**config.mk**
```make
export PLATFORM = ihp-sg13g2
export DESIGN_NAME = uart_rx_array
export DESIGN_NICKNAME = d
export VERILOG_FILES = /design/src/rtl/uart_rx_array.sv
export SDC_FILE = /design/constraint.sdc
export NUM_CORES = 1
export LEC_CHECK = 0
export BUFFER_PORTS_ARGS = -buffer_cell sg13g2_buf_2
export CAP_MARGIN = 20
export CORE_MARGIN = 20
export CORE_UTILIZATION = 67
export CTS_CLUSTER_DIAMETER = 200
export DETAILED_ROUTE_END_ITERATION = 10
export PLACE_DENSITY = 0.88
export SYNTH_ARGS = -nofsm -noshare
export SYNTH_HDL_FRONTEND = slang
export SYNTH_SLANG_ARGS = --single-unit
```
**constraint.sdc**
```tcl
create_clock -name CLK -period 6.35 [get_ports CLK]
set_input_delay 0.9525 -clock CLK [delete_from_list [all_inputs] [get_ports CLK]]
set_output_delay 0.9525 -clock CLK [all_outputs]
set_load 0.02 [all_outputs]
```
**src/rtl/uart_rx_array.sv**
```systemverilog
// rtl/uart_rx_array.sv - N-channel oversampling UART receiver merged into one tagged byte stream
// Optional parity stage: define UART_RX_PARITY_EN.
module uart_rx_array #(
  parameter int NUM_CHANNELS = 8,
  parameter int DATA_BITS    = 8,
  parameter int OVERSAMPLE   = 16,
  parameter int DIV_WIDTH    = 16,
  parameter int CHAN_W       = (NUM_CHANNELS > 1) ? $clog2(NUM_CHANNELS) : 1
) (
  input  logic                    CLK,
  input  logic                    reset,
  input  logic [DIV_WIDTH-1:0]    baud_div,
  input  logic [NUM_CHANNELS-1:0] rx,
  output logic                    out_valid,
  input  logic                    out_ready,
  output logic [DATA_BITS-1:0]    out_data,
  output logic [CHAN_W-1:0]       out_chan,
  output logic                    out_ferr,
  output logic                    out_perr,
  output logic [NUM_CHANNELS-1:0] overrun,
  input  logic [NUM_CHANNELS-1:0] overrun_clr,
  output logic                    irq
);
  localparam int CNT_W = $clog2(OVERSAMPLE);
  localparam int BIT_W = $clog2(DATA_BITS);
  localparam logic [CNT_W-1:0] CNT_HALF = CNT_W'(OVERSAMPLE / 2 - 1);
  localparam logic [CNT_W-1:0] CNT_FULL = CNT_W'(OVERSAMPLE - 1);
  localparam logic [BIT_W-1:0] BIT_LAST = BIT_W'(DATA_BITS - 1);

  typedef enum logic [2:0] {S_IDLE, S_START, S_DATA, S_PARITY, S_STOP, S_BREAK} state_t;

  logic [DIV_WIDTH-1:0]                   r_presc;
  logic                                   w_tick;
  logic [NUM_CHANNELS-1:0]                r_sync1, r_sync2;
  logic [NUM_CHANNELS-1:0]                w_hold_valid, w_take, w_ovr_set;
  logic [NUM_CHANNELS-1:0][DATA_BITS-1:0] w_hold_data;
  logic [NUM_CHANNELS-1:0]                w_hold_ferr, w_hold_perr;
  logic [CHAN_W-1:0]                      r_last_grant, w_hit, w_idx;
  logic                                   w_found, w_free;
  int                                     w_tmp;

  // >= rather than == so a lowered baud_div cannot strand the counter above it
  assign w_tick = (r_presc >= baud_div);

  always_ff @(posedge CLK) begin
    if (reset) begin
      r_presc <= '0;
      r_sync1 <= '1;
      r_sync2 <= '1;
    end else begin
      r_presc <= w_tick ? '0 : r_presc + DIV_WIDTH'(1);
      r_sync1 <= rx;
      r_sync2 <= r_sync1;
    end
  end

  for (genvar g = 0; g < NUM_CHANNELS; g++) begin : g_ch
    state_t               r_state, w_state;
    logic [CNT_W-1:0]     r_cnt, w_cnt;
    logic [BIT_W-1:0]     r_bit, w_bit;
    logic [DATA_BITS-1:0] r_shift, w_shift;
    logic                 w_done, w_ferr, w_perr, w_sample;
    logic                 r_hv, r_hf, r_hp;
    logic [DATA_BITS-1:0] r_hd;
`ifdef UART_RX_PARITY_EN
    logic                 r_par, w_par;
`endif

    assign w_sample = r_sync2[g];

    always_comb begin
      w_state = r_state;
      w_cnt   = r_cnt;
      w_bit   = r_bit;
      w_shift = r_shift;
      w_done  = 1'b0;
      w_ferr  = 1'b0;
      w_perr  = 1'b0;
`ifdef UART_RX_PARITY_EN
      w_par   = r_par;
`endif
      if (w_tick) begin
        case (r_state)
          S_IDLE: if (!w_sample) begin
            w_state = S_START;
            w_cnt   = '0;
          end
          S_START: if (r_cnt == CNT_HALF) begin
            w_cnt = '0;
            w_bit = '0;
            w_state = w_sample ? S_IDLE : S_DATA;
          end else w_cnt = r_cnt + CNT_W'(1);
          S_DATA: if (r_cnt == CNT_FULL) begin
            w_cnt = '0;
            w_shift[r_bit] = w_sample;
            if (r_bit == BIT_LAST) begin
`ifdef UART_RX_PARITY_EN
              w_state = S_PARITY;
`else
              w_state = S_STOP;
`endif
            end else w_bit = r_bit + BIT_W'(1);
          end else w_cnt = r_cnt + CNT_W'(1);
`ifdef UART_RX_PARITY_EN
          S_PARITY: if (r_cnt == CNT_FULL) begin
            w_cnt   = '0;
            w_par   = w_sample;
            w_state = S_STOP;
          end else w_cnt = r_cnt + CNT_W'(1);
`endif
          S_STOP: if (r_cnt == CNT_FULL) begin
            w_cnt   = '0;
            w_done  = 1'b1;
            w_ferr  = !w_sample;
`ifdef UART_RX_PARITY_EN
            w_perr  = ^{r_shift, r_par};
`endif
            w_state = w_sample ? S_IDLE : S_BREAK;
          end else w_cnt = r_cnt + CNT_W'(1);
          S_BREAK: if (w_sample) w_state = S_IDLE;
          default: w_state = S_IDLE;
        endcase
      end
    end

    always_ff @(posedge CLK) begin
      if (reset) begin
        r_state <= S_IDLE;
        r_cnt   <= '0;
        r_bit   <= '0;
        r_shift <= '0;
        r_hv    <= 1'b0;
        r_hd    <= '0;
        r_hf    <= 1'b0;
        r_hp    <= 1'b0;
      end else begin
        r_state <= w_state;
        r_cnt   <= w_cnt;
        r_bit   <= w_bit;
        r_shift <= w_shift;
        if (w_done && (!r_hv || w_take[g])) begin
          r_hv <= 1'b1;
          r_hd <= r_shift;
          r_hf <= w_ferr;
          r_hp <= w_perr;
        end else if (w_take[g]) begin
          r_hv <= 1'b0;
        end
      end
    end

`ifdef UART_RX_PARITY_EN
    always_ff @(posedge CLK) begin
      if (reset) r_par <= 1'b0;
      else       r_par <= w_par;
    end
`endif

    assign w_ovr_set[g]    = w_done & r_hv & ~w_take[g];
    assign w_hold_valid[g] = r_hv;
    assign w_hold_data[g]  = r_hd;
    assign w_hold_ferr[g]  = r_hf;
    assign w_hold_perr[g]  = r_hp;
  end

  always_ff @(posedge CLK) begin
    if (reset) overrun <= '0;
    else       overrun <= w_ovr_set | (overrun & ~overrun_clr);
  end

  assign w_free = !out_valid || out_ready;

  // Rotating-priority search starting just after the last granted channel
  always_comb begin
    w_found = 1'b0;
    w_hit   = r_last_grant;
    w_take  = '0;
    w_tmp   = 0;
    w_idx   = '0;
    for (int k = 1; k <= NUM_CHANNELS; k++) begin
      w_tmp = int'(r_last_grant) + k;
      if (w_tmp >= NUM_CHANNELS) w_tmp = w_tmp - NUM_CHANNELS;
      w_idx = CHAN_W'(w_tmp);
      if (!w_found && w_hold_valid[w_idx]) begin
        w_found = 1'b1;
        w_hit   = w_idx;
      end
    end
    if (w_free && w_found) w_take[w_hit] = 1'b1;
  end

  always_ff @(posedge CLK) begin
    if (reset) begin
      out_valid    <= 1'b0;
      out_data     <= '0;
      out_chan     <= '0;
      out_ferr     <= 1'b0;
      out_perr     <= 1'b0;
      r_last_grant <= CHAN_W'(NUM_CHANNELS - 1);
    end else if (w_free) begin
      if (w_found) begin
        out_valid    <= 1'b1;
        out_data     <= w_hold_data[w_hit];
        out_chan     <= w_hit;
        out_ferr     <= w_hold_ferr[w_hit];
        out_perr     <= w_hold_perr[w_hit];
        r_last_grant <= w_hit;
      end else begin
        out_valid <= 1'b0;
      end
    end
  end

  assign irq = out_valid | (|overrun);
endmodule
```
# After elaboration in Yosys (flattened, before gate mapping)
# Memory sizes are Yosys's and may differ from the RTL's. A register that Yosys moved wholly into a read port is not among the register bits.
# Cells that the tools add are included.
# word_totals
register_bits	280
out_inout_bits	23
memories	1
ram_bits	0
latchBits	0
inputBits	35
romBits	8
elab_cells	679
# classes
order_cmp	35
eq_ne	112
div_mod_pow	0
multipliers	0
add_sub_neg	33
mux	272
n_bitwise	28
n_shift	0
n_reduce_logical	133
# mem_list
memory	depth	width	rd	rd_clocked_by_memory_dff	wr	line	text
(no name shown)	8	1	1	1	0	206	out_perr <= w_hold_perr[w_hit];
# ops
cell	n
3-bit 2-to-1 mux	96
3-bit one-hot mux with 5 select lines	8
2-bit inequality test (second input constant)	56
4-bit 2-to-1 mux	24
4-bit one-hot mux with 3 select lines	8
1-bit 2-to-1 mux	91
3-bit equality test (second input constant)	24
3-bit by 4-bit less-than comparator with 1-bit output (second input constant)	17
8-bit bitwise mux	8
7-bit AND reduction	8
3-bit one-hot mux with 2 select lines	8
3-bit AND reduction	16
5-bit AND reduction	8
4-bit by 1-bit adder with 4-bit output (second input constant)	8
4-bit by 3-bit equality test with 1-bit output (second input constant)	8
4-bit equality test (second input constant)	8
2-bit nonzero test	16
4-bit greater-or-equal comparator (second input constant)	7
1-bit binary-select mux with 3-bit select	9
1-bit demux with 3-bit select	9
3-bit by 1-bit greater-or-equal comparator with 1-bit output (second input constant)	9
1-bit logical AND	25
3-bit by 1-bit adder with 3-bit output (second input constant)	8
8-bit binary-select mux with 3-bit select	1
other kinds (25)	133

# Logic depth before layout (Yosys ltp)
# Gate-level depths: netlist (run 1).
# logic_depth
ltp_word	35
ltp_mapped	18
mapped_depth_nobuf	10

# Worst setup path after synthesis (run 1)
# No wires, ideal clock.
# synth_path
path_type	input to register
start	input port baud_div[10]
end	register g_ch[0].r_cnt[1]
setup_ps	126
required_ps	6224
n_path_buf	5
arrival_ps	2335
slack_ps	3889
stages	13
cell_sequence	nand2b_1 o21ai_1 nand2_1 o21ai_1 o21ai_1 a21oi_1 buf_2 buf_4 buf_4 buf_1 buf_1 nand4_1 a21oi_1
# synth_between
elab_chain_cells	2
# synth_rtl
item	line	text
from (decl)	12	input logic [DIV_WIDTH-1:0] baud_div,
16-bit greater-or-equal comparator	43	assign w_tick = (r_presc >= baud_div);
3-bit AND reduction (no source line)	--	
to (signal assigned)	138	r_cnt <= w_cnt;
to (decl)	59	logic [CNT_W-1:0] r_cnt, w_cnt;
# No other way between the ends.
# A chain may end at the register's enable or synchronous reset.

# Worst setup path in the final report (run 1)
# layout_path
start	register r_last_grant[1]
end	register out_data[1]
# layout_between
elab_chain_cells	29
word_cells_on_any_way	81
cone_classes	add/sub: 16; order compare: 8; mux: 42; reduce/logical: 15
# layout_rtl
item	line	text
from (decl)	38	logic [CHAN_W-1:0] r_last_grant, w_hit, w_idx;
from (signal assigned)	199	r_last_grant <= CHAN_W'(NUM_CHANNELS - 1);
from (signal assigned)	207	r_last_grant <= w_hit;
3-bit by 1-bit adder with 4-bit output	181	w_tmp = int'(r_last_grant) + k;
4-bit greater-or-equal comparator or 3-bit by 1-bit subtractor with 3-bit output (tied branches)	182	if (w_tmp >= NUM_CHANNELS) w_tmp = w_tmp - NUM_CHANNELS;
3-bit 2-to-1 mux	182	
1-bit binary-select mux with 3-bit select	184	if (!w_found && w_hold_valid[w_idx]) begin
1-bit 2-to-1 mux (not written as such)	184	
1-bit 2-to-1 mux	184	
1-bit logical NOT	184	
1-bit logical AND	184	
(+13 left out)	--	
1-bit logical NOT	184	
1-bit logical AND	184	
1-bit 2-to-1 mux	184	
1-bit logical NOT	184	
1-bit logical AND	184	
3-bit 2-to-1 mux	184	
8-bit binary-select mux with 3-bit select	203	out_data <= w_hold_data[w_hit];
8-bit 2-to-1 mux (not written as such)	203	
to (signal assigned)	203	
to (decl)	16	output logic [DATA_BITS-1:0] out_data,
# Parallel ways exist; a longest one is shown, timed or not. The select of a mux whose other input is x is not followed.

==> results of run 1 <==
registers in the layout (all words and copies together) (netlist names), 16 cells and up:
register / count
g_ch.r_state: 24
g_ch.r_shift: 64
r_presc: 16
g_ch.r_hd: 64
g_ch.r_bit: 24
g_ch.r_cnt: 32
worst min-delay path by stage:
stage	end	from	cells after the start
floorplan	r_sync2[0]	r_sync1[0]	1
global placement	r_sync2[6]	r_sync1[6]	1
detailed placement	r_sync2[7]	r_sync1[7]	1
CTS	r_sync2[6]	r_sync1[6]	1
global route	r_sync2[3]	r_sync1[3]	1
finish	r_sync2[6]	r_sync1[6]	1
stage by stage:
stage | power, mW | hold WS (ps) | area, µm²
6_report | 4.469 | 271.1 | 33910
5_1_grt | 4.572 | 291.5 | 33910
4_1_cts | 4.464 | 281.2 | 33910
3_5_place_dp | 2.928 | 271.2 | 31880
3_3_place_gp | 2.916 | 267.6 | 31880
2_1_floorplan | 2.861 | 266.5 | 32790
synthesized netlist by cell type, drive strengths merged:
library cell / n / area [µm²]
mux4: 13 / 495.3
or4: 10 / 145.2
and4: 7 / 101.6
xor2: 6 / 87.09
dfrbpq: 280 / 13720
nand4: 35 / 381.0
and3: 13 / 165.1
xnor2: 18 / 261.3
or2: 31 / 281.2
tiehi: 1 / 7.258
buf: 253 / 2446
o21ai: 125 / 1134
nand3b: 19 / 241.3
nor2b: 48 / 435.5
nand2: 183 / 1364
nor4: 24 / 293.9
and2: 88 / 798.3
inv: 66 / 368.3
a22oi: 15 / 162.7
a21o: 18 / 228.6
mux2: 86 / 1560
nand2b: 108 / 979.8
tielo: 1 / 7.258
nor3: 57 / 538.9
nand3: 79 / 716.7
nor2: 161 / 1168
a21oi: 221 / 2081
a221oi: 29 / 420.9
or3: 14 / 177.8
area by class of cell:
class,count,area (µm²)
Timing Repair Buffer,198,1539
Tie cell,281,2039
Inverter,66,368.3
Sequential cell,280,13720
Fill cell,1864,10600
Multi-Input combinational cell,1408,14220
Clock buffer,49,2027
layer usage:
| layer | routed length, µm | GRT usage, % | share of wire (%) | vias up |
|---|---|---|---|---|
| Metal3 | 22700 | 15.98 | 41 | 505 |
| Metal1 | - | - | - | 7273 |
| Metal4 | 2745 | 0.3546 | 5.0 | 17 |
| Metal2 | 29590 | 29.28 | 54 | 6487 |
| Metal5 | 213 | 0.09557 | 0.39 | - |
kinds of logic (layout without fill, tap and decap cells):
group           count (synthesis)  in the layout  synth area share [%]
compound gates                408            408                 13.09
xor+xnor                       24             24                 1.132
buf+inv                       319            313                 9.147
flops                         280            280                 44.58
mux                            99             99                 6.682
other cells                     2            281               0.04718
simple gates                  877            877                 25.32
power by group:
part	total (mW)	switching [mW]	internal [mW]
Combinational	0.482	0.293	0.189
Clock	1.54	0.520	1.02
Sequential	2.45	0.0218	2.43
Total	4.47	0.834	3.63
placed cells by master, fill, tap and decap left out, types with 3 or more instances in the layout:
cell type / n
a21o_1: 18
a21oi_1: 207
a21oi_2: 14
a221oi_1: 29
a22oi_1: 15
and2_1: 88
and3_1: 13
and4_1: 7
buf_1: 142
buf_16: 40
buf_2: 56
buf_8: 9
dfrbpq_1: 280
inv_1: 63
mux2_1: 86
mux4_1: 13
nand2_1: 173
nand2_2: 10
nand2b_1: 108
nand3_1: 79
nand3b_1: 19
nand4_1: 35
nor2_1: 161
nor2b_1: 48
nor3_1: 54
nor3_2: 3
nor4_1: 21
nor4_2: 3
o21ai_1: 125
or2_1: 31
or3_1: 14
or4_1: 10
tiehi: 280
xnor2_1: 18
xor2_1: 6
==> results by group, run 1 <==
Drt
  • DRT Pass-1 Iters: 5
  • Drt drc: 0
  • 1st-iter DRT viols: 913
  • Vias: 14280
  • Via/cell ratio: 6.259
  • Final wirelength: 55.25 mm
  • Routed Antenna Nets: 0
  • Average wire per standard cell: 24.21 µm

Clock tree
  • CTS max path bufs: 3
  • Number of clock sinks: 280
  • Clock root buffer: buf_8
  • H-tree Lvls: 3
  • CTS clock-pin slew for the worst setup and hold paths: 30 ps
  • Postcts setup bufs: 0
  • Clock buffer count from CTS: 44
  • Hold buffer count at cts: 0
  • Worst-skew pair later-pin latency: 310 ps
  • Post-CTS Resized: 0
  • CTS tree: built

Floorplan
  • DIE HEIGHT: 254.3 µm
  • I/O Pins: 58
  • Die area: 64660 µm²
  • # Taps: 0
  • # rows: 55
  • Chip Width: 254.3 µm
  • CORE AREA: 44510 µm²
  • Initial Utilization: 69.13%

STA
  • Total negative slack: 0 ps
  • Pins Over Slew Limit: 0
  • Worst-Margin Slew: 476.5 ps
  • Final Hold Viols: 0
  • Tcrit/Tclk final: 56.14%
  • Final setup fails: 0
  • RSZ-0062 raised after global routing: false
  • Layout Skew: 10.86 ps
  • FMAX: 280.5 MHz
  • Final worst setup slack: 2785 ps
  • Clock period minus worst slack: 3565 ps
  • Slew headroom: 81.00%
  • Max-fanout violation count: 0

Worst hold path
  • Hold Path Class: reg -> reg

Critical path
  • WP buf/inv: 6
  • Family with the most delay on the worst path: buffers and inverters
  • WP data arrival: 3730 ps
  • Reg2Reg Depth: 15
  • Crit Reg-Reg Endpoint: out_data[1]
  • Crit path capture type: flip-flop
  • R2r setup slk: 2790 ps
  • Max incr delay on CP: 340 ps
  • Crit start category: flip-flop
  • Crit path kind: reg -> reg
  • CP cell instances: buf_1 > buf_1 > buf_1 > mux4_1 > and2_1 > nor4_2 > and2_1 > a221oi_1 > o21ai_1 > buf_1 > buf_1 > buf_1 > nor2_1 > a221oi_1 > a21oi_1
  • Critical Path RT: 6510 ps
  • Crit. Startpoint: r_last_grant[1]
  • WP depth: 15
  • Critical path fanouts, max: 8
  • Slowest-stage cell, CP: o21ai_1
  • CP Capture Point: out_data[1]
  • CP most frequent cell: buf_1
  • FF-to-FF Start: r_last_grant[1]

Synthesis
  • Post-Syn Area: 30770 µm²
  • Syn. warnings: 1
  • Register area share after synthesis: 44.58%
  • Yosys cell types: 39
  • Synthesized area per cell: 15.31 µm²
  • #FFs+latches synth: 280
  • Syn Inst Count: 2009

Finish
  • Non-Filler Instances: 2282
  • ANT cells: 0
  • Final design utilization: 76.19%
  • Share of cells above drive strength 1: 6.047%
  • Area added between synthesis and finish: 10.22%
  • Fin nets: 2314

Power
  • Maximum VDD drop: 3581 µV
  • Lkg Pwr: 861.3 nW
  • Power per cell area: 131.8 nW/µm²

Placement
  • Number of port buffers: 56
  • RD Place Congestion: 0.5342
  • Final HPWL from detailed placement: 41.38 mm
  • Pre-CTS WS: 2966 ps
  • Placed Cells: 2233

Run status
  • Status: complete, no violations

GRT
  • Gr ovfl total: 0
  • Largest net degree at the start of global routing: 9
  • First-pass GRT wire length: 87.67 mm
  • Total track usage: 11.06%
  • Initial antenna violation count: 0
  • Vias in the first global route: 13510

Job
  • Max_cap viols: 0
(Power assumes the default switching activity.)
==> run 2: changes to the inputs <==
--- a/config.mk
+++ b/config.mk
@@ -8,10 +8,10 @@
 export BUFFER_PORTS_ARGS = -buffer_cell sg13g2_buf_2
 export CAP_MARGIN = 20
 export CORE_MARGIN = 20
-export CORE_UTILIZATION = 67
+export CORE_UTILIZATION = 56
 export CTS_CLUSTER_DIAMETER = 200
 export DETAILED_ROUTE_END_ITERATION = 10
-export PLACE_DENSITY = 0.88
+export PLACE_DENSITY = 0.78
 export SYNTH_ARGS = -nofsm -noshare
 export SYNTH_HDL_FRONTEND = slang
 export SYNTH_SLANG_ARGS = --single-unit
==> constraint.sdc (replaced) <==
create_clock -name CLK -period 3.1 [get_ports CLK]
set_input_delay 0.465 -clock CLK [delete_from_list [all_inputs] [get_ports CLK]]
set_output_delay 0.465 -clock CLK [all_outputs]
set_load 0.02 [all_outputs]
==> results by group, run 2 (synthesis results as in run 1) <==
Run status
  • Status: complete, no violations

STA
  • Layout Skew: 10.64 ps (-0.2243 ps)
  • Final setup fails: 0 (unchanged)
  • Worst Hold Margin: 281.0 ps (+9.837 ps)
  • Tcrit/Tclk final: 93.29% (+37 points)
  • Clock period minus worst slack: 2892 ps (-672.9 ps)
  • Pins Over Slew Limit: 0 (unchanged)
  • FMAX: 345.8 MHz (+23%)
  • Final Hold Viols: 0 (unchanged)
  • Max-fanout violation count: 0 (unchanged)
  • Worst-Margin Slew: 448.5 ps (-28.02 ps)
  • Slew headroom: 82.11% (+1.1 points)
  • Final worst setup slack: 208.0 ps (-2577 ps)

Clock tree
  • CTS clock-pin slew for the worst setup and hold paths: 30 ps (about the same)
  • Clock buffer count from CTS: 44 (unchanged)
  • Number of clock sinks: 280 (unchanged)
  • Clock root buffer: buf_8
  • Worst-skew pair later-pin latency: 310 ps (about the same)
  • H-tree Lvls: 3 (unchanged)
  • Hold buffer count at cts: 0 (unchanged)
  • CTS max path bufs: 3 (unchanged)
  • CTS tree: built

Worst hold path
  • Hold Path Stages: 1 (unchanged)
  • Hold Path Class: reg -> reg

Drt
  • Metal3 wire len: 22.28 mm (-1.9%)
  • WL Metal2: 29.02 mm (-1.9%)
  • Vias: 13960 (-2.2%)
  • DRT Pass-1 Iters: 5 (unchanged)
  • 1st-iter DRT viols: 761 (-17%)
  • Via/cell ratio: 6.052 (-3.3%)
  • Routed Antenna Nets: 0 (unchanged)
  • Drt drc: 0 (unchanged)
  • Uppermost layer routed: Metal4
  • Final wirelength: 53.41 mm (-3.3%)
  • Average wire per standard cell: 23.15 µm (-4.4%)
  • DR WL Metal4: 2.109 mm (-23%)

Placement
  • Pre-CTS WS: 104.7 ps (-2862 ps)
  • Placed Cells: 2251 (+0.81%)
  • RD Place Congestion: 0.5065 (-5.2%)
  • Final HPWL from detailed placement: 41.43 mm (+0.10%)
  • Placed inst area: 32030 µm² (+0.47%)
  • Number of port buffers: 56 (unchanged)

Floorplan
  • Initial Utilization: 57.08% (-12 points)
  • DIE HEIGHT: 274.4 µm (+7.9%)
  • Chip Width: 274.4 µm (+7.9%)
  • # rows: 61 (+11%)
  • Die area: 75290 µm² (+16%)
  • CORE AREA: 53900 µm² (+21%)
  • I/O Pins: 58 (unchanged)
  • # Taps: 0 (unchanged)

Finish
  • Share of cells above drive strength 1: 6.459% (+0.41 points)
  • Non-Filler Instances: 2307 (+1.1%)
  • Most frequent cells in the layout: dfrbpq_1 (280), tiehi (280), a21oi_1 (207)
  • Fin nets: 2339 (+1.1%)
  • Final design utilization: 63.30% (-13 points)
  • Final Cell Area: 34120 µm² (+0.61%)
  • Top flop regs: g_ch.r_hd: 64 flops, g_ch.r_shift: 64 flops, g_ch.r_cnt: 32 flops
  • Area added between synthesis and finish: 10.89%
  • ANT cells: 0 (unchanged)

GRT
  • Largest net degree at the start of global routing: 9 (unchanged)
  • Vias in the first global route: 13550 (+0.30%)
  • Gr ovfl total: 0 (unchanged)
  • Initial antenna violation count: 0 (unchanged)
  • First-pass GRT wire length: 84.95 mm (-3.1%)
  • Total track usage: 9.020% (-2.0 points)

Power
  • Clock share of power: 34.4% (about the same)
  • Comb pwr share: 10.9% (about the same)
  • Power per cell area: 269.1 nW/µm² (+100%)
  • Maximum VDD drop: 9166 µV (+160%)
  • Sequential power share: 54.8% (about the same)
  • Lkg Pwr: 1403 nW (+63%)
  • Sw frac: 18.54% (-0.13 points)
  • Switching power: 1.702 mW (+100%)
  • Internal power: 7.477 mW (+110%)

Critical path
  • Reg2Reg Depth: 15 (unchanged)
  • Crit path kind: reg -> reg
  • Crit start category: flip-flop
  • Critical path fanouts, max: 8 (unchanged)
  • Critical Path RT: 3270 ps (-3240 ps)
  • WP data arrival: 3060 ps (-670 ps)
  • Crit path capture type: flip-flop

Job
  • Max_cap viols: 0 (unchanged)
## run 2: cell count changes in the layout (fill, tap and decap cells not counted)
cell   previous run  this run
buf_1           142       156
buf_4             0         1
buf_2            56        66
## run 2: power by group through the flow
stage | Combinational (mW) | Clock, mW | Sequential, mW
after floorplan | 0.791 | 0 | 5.07
after global placement | 0.930 | 0 | 5.07
after detailed placement | 0.955 | 0 | 5.07
after CTS | 0.961 | 3.18 | 5.03
after global routing | 1.09 | 3.31 | 5.03
final | 0.999 | 3.15 | 5.03
## run 2: critical path, cell delays in order, from the launching register on
cell and delay (ps):
dfrbpq_1 220, buf_2 170, buf_1 200, buf_1 130, nand3_1 110, a221oi_1 220, buf_1 190, buf_1 120
nand3_1 110, o21ai_1 400, buf_1 220, or4_1 190, a21oi_2 150, buf_1 140, and2_1 90, nor3_1 90
## run 2: path summary, 6_finish.rpt
path	from	endpoint	slack, ps
max	r_last_grant[1]	g_ch[2].r_hf	210
min reg2reg	r_sync1[7]	r_sync2[7]	280
min	r_sync1[7]	r_sync2[7]	280
max reg2reg	r_last_grant[1]	g_ch[2].r_hf	210
## run 2: cell type report
cell class                      count  area [µm²]
Clock buffer                       49        2027
Fill cell                        2767       19780
Inverter                           66       368.3
Multi-Input combinational cell   1408       14220
Sequential cell                   280       13720
Tie cell                          281        2039
Timing Repair Buffer              223        1745
## run 2: layer usage
metal,vias to the layer above,track usage [%]
Metal3,375,13.52
Metal2,6262,23.52
Metal1,7325,-
Metal4,0,0.1192
Metal5,-,0
## run 2: per-stage QoR
step	setup TNS, ps	power, mW
2_1_floorplan	0	5.861
3_3_place_gp	0	5.996
3_5_place_dp	0	6.021
4_1_cts	0	9.169
5_1_grt	-8.284	9.422
6_report	0	9.180
## run 2: repair_timing
action	4_1_cts	5_1_grt
setup buffers	0	7
endpoints found under the setup margin	0	21
resized for setup	0	3
==> run 3: changes to the inputs <==
--- a/config.mk
+++ b/config.mk
@@ -7,11 +7,13 @@
 export LEC_CHECK = 0
 export BUFFER_PORTS_ARGS = -buffer_cell sg13g2_buf_2
 export CAP_MARGIN = 20
+export CORE_ASPECT_RATIO = 2
 export CORE_MARGIN = 20
-export CORE_UTILIZATION = 56
+export CORE_UTILIZATION = 55
 export CTS_CLUSTER_DIAMETER = 200
 export DETAILED_ROUTE_END_ITERATION = 10
-export PLACE_DENSITY = 0.78
+export GPL_ROUTABILITY_DRIVEN = 0
+export PLACE_DENSITY = 0.77
 export SYNTH_ARGS = -nofsm -noshare
 export SYNTH_HDL_FRONTEND = slang
 export SYNTH_SLANG_ARGS = --single-unit
==> results by group, run 3 (synthesis results as in run 1) <==
STA
  • Pins Over Slew Limit: 0 (unchanged)
  • Clock period minus worst slack: 2897 ps (+4.708 ps)
  • Worst-Margin Slew: 439.1 ps (-9.321 ps)
  • Worst Hold Margin: 282.0 ps (+1.026 ps)
  • RSZ-0062 raised after global routing: false
  • Tcrit/Tclk final: 93.44% (+0.15 points)
  • Slew headroom: 82.49% (+0.37 points)
  • Final worst setup slack: 203.3 ps (-4.708 ps)
  • Final Hold Viols: 0 (unchanged)
  • Final setup fails: 0 (unchanged)
  • Layout Skew: 9.902 ps (-0.7338 ps)
  • Max-fanout violation count: 0 (unchanged)
  • Total negative slack: 0 ps (unchanged)
  • FMAX: 345.2 MHz (-0.16%)

Finish
  • ANT cells: 0 (unchanged)
  • Multi-input gate area: 14220 µm² (unchanged)
  • Area added between synthesis and finish: 11.45%
  • Non-Filler Instances: 2302 (-0.22%)
  • Share of cells above drive strength 1: 6.560% (+0.10 points)
  • Filler cells: 2800 (+1.2%)
  • Register Area: 13720 µm² (unchanged)
  • Final design utilization: 62.42% (-0.88 points)
  • Top flop regs: g_ch.r_hd: 64 flops, g_ch.r_shift: 64 flops, g_ch.r_cnt: 32 flops
  • Fin nets: 2334 (-0.21%)
  • Final Cell Area: 34290 µm² (+0.51%)
  • Most frequent cells in the layout: dfrbpq_1 (280), tiehi (280), a21oi_1 (207)

Placement
  • Pre-CTS WS: 179.2 ps (+74.49 ps)
  • Final HPWL from detailed placement: 44.49 mm (+7.4%)
  • Placed inst area: 32010 µm² (about the same)
  • Number of port buffers: 56 (unchanged)
  • Placed Cells: 2246 (-0.22%)

Critical path
  • Critical Path RT: 3240 ps (-30 ps)
  • Family with the most delay on the worst path: buffers and inverters
  • Slowest-stage cell, CP: a221oi_1
  • CP cell instances: buf_2 > nand2b_1 > nand3_1 > a221oi_1 > buf_1 > and4_1 > a22oi_1 > o21ai_1 > buf_2 > buf_1 > buf_1 > buf_1 > buf_1 > nor3_2 > a221oi_1 > a21oi_1
  • WP data arrival: 3040 ps (-20 ps)
  • Crit start category: flip-flop
  • Crit path kind: reg -> reg
  • Max incr delay on CP: 350 ps (-50 ps)
  • WP buf/inv: 7 (unchanged)
  • Critical path fanouts, max: 8 (unchanged)
  • Crit path capture type: flip-flop
  • CP most frequent cell: buf_1

GRT
  • Largest net degree at the start of global routing: 9 (unchanged)
  • First-pass GRT wire length: 88.48 mm (+4.2%)
  • Gr ovfl total: 0 (unchanged)
  • Vias in the first global route: 13340 (-1.6%)
  • Total track usage: 9.627% (+0.61 points)
  • Initial antenna violation count: 0 (unchanged)

Power
  • Switching power: 1.754 mW (+3.0%)
  • Lkg Pwr: 1472 nW (+4.9%)
  • Comb pwr share: 10.5% (-0.4 points)
  • Clock share of power: 36.3% (+1.9 points)
  • Power per cell area: 275.4 nW/µm² (+2.4%)
  • Internal power: 7.690 mW (+2.9%)
  • Sw frac: 18.57% (+0.023 points)
  • Pwr Total: 9.445 mW (+2.9%)
  • Sequential power share: 53.2% (-1.6 points)
  • Maximum VDD drop: 4982 µV (-46%)

Drt
  • Drt drc: 0 (unchanged)
  • Average wire per standard cell: 24.59 µm (+6.2%)
  • Vias: 14280 (+2.2%)
  • 1st-iter DRT viols: 1000 (+31%)
  • Via/cell ratio: 6.201 (+2.5%)
  • DRT Pass-1 Iters: 5 (unchanged)
  • Routed Antenna Nets: 0 (unchanged)
  • Final wirelength: 56.61 mm (+6.0%)

Floorplan
  • # Taps: 0 (unchanged)
  • Die area: 77610 µm² (+3.1%)
  • Initial Utilization: 56.01% (-1.1 points)
  • I/O Pins: 58 (unchanged)
  • # rows: 87 (+43%)
  • CORE AREA: 54930 µm² (+1.9%)
  • DIE HEIGHT: 374.5 µm (+36%)
  • Chip Width: 207.2 µm (-24%)

Clock tree
  • CTS tree: built
  • Worst-skew pair later-pin latency: 270 ps (-40 ps)
  • CTS max path bufs: 3 (unchanged)
  • Clock root buffer: buf_16
  • Number of clock sinks: 280 (unchanged)
  • Post-CTS Resized: 0 (unchanged)
  • Clock buffer count from CTS: 44 (unchanged)
  • CTS clock-pin slew for the worst setup and hold paths: 30 ps (about the same)
  • H-tree Lvls: 3 (unchanged)

Job
  • Max_cap viols: 0 (unchanged)

Run status
  • Status: complete, no violations

Worst hold path
  • Hold Path Class: reg -> reg
-- run 3: area by class of cell --
cell class,instances,area share [%]
Clock buffer,49,6.482
Inverter,66,1.074
Multi-Input combinational cell,1408,41.47
Sequential cell,280,40.00
Tie cell,281,5.947
Timing Repair Buffer,218,5.021
-- run 3: power groups by stage --
stage	logic (mW)	clock network [mW]	registers [mW]
final	0.995	3.43	5.02
after global routing	1.08	3.58	5.02
after CTS	0.953	3.46	5.02
after detailed placement	0.950	0	5.06
after global placement	0.935	0	5.06
after floorplan	0.791	0	5.07
-- run 3: timing repair --
| item | 4_1_cts | 5_1_grt |
|---|---|---|
| setup endpoints to repair | 0 | 17 |
| hold buffers | 0 | 0 |
| setup buffers | 0 | 7 |
| hold endpoints to repair | 0 | 0 |
-- run 3: worst paths after layout --
path	end	from	cells past startpoint	slack (ps)
setup / recovery	out_data[1]	r_last_grant[0]	16	200
setup reg to reg	out_data[1]	r_last_grant[0]	16	200
hold reg to reg	r_sync2[3]	r_sync1[3]	1	280
hold / removal	r_sync2[3]	r_sync1[3]	1	280
-- run 3: per-layer routing --
layer | vias to the layer above | track usage [%] | routed length [µm]
Metal1 | 7328 | - | -
Metal2 | 6353 | 28.16 | 33060
Metal3 | 594 | 10.78 | 18320
Metal4 | 0 | 1.437 | 5238
Metal5 | - | 0 | 0
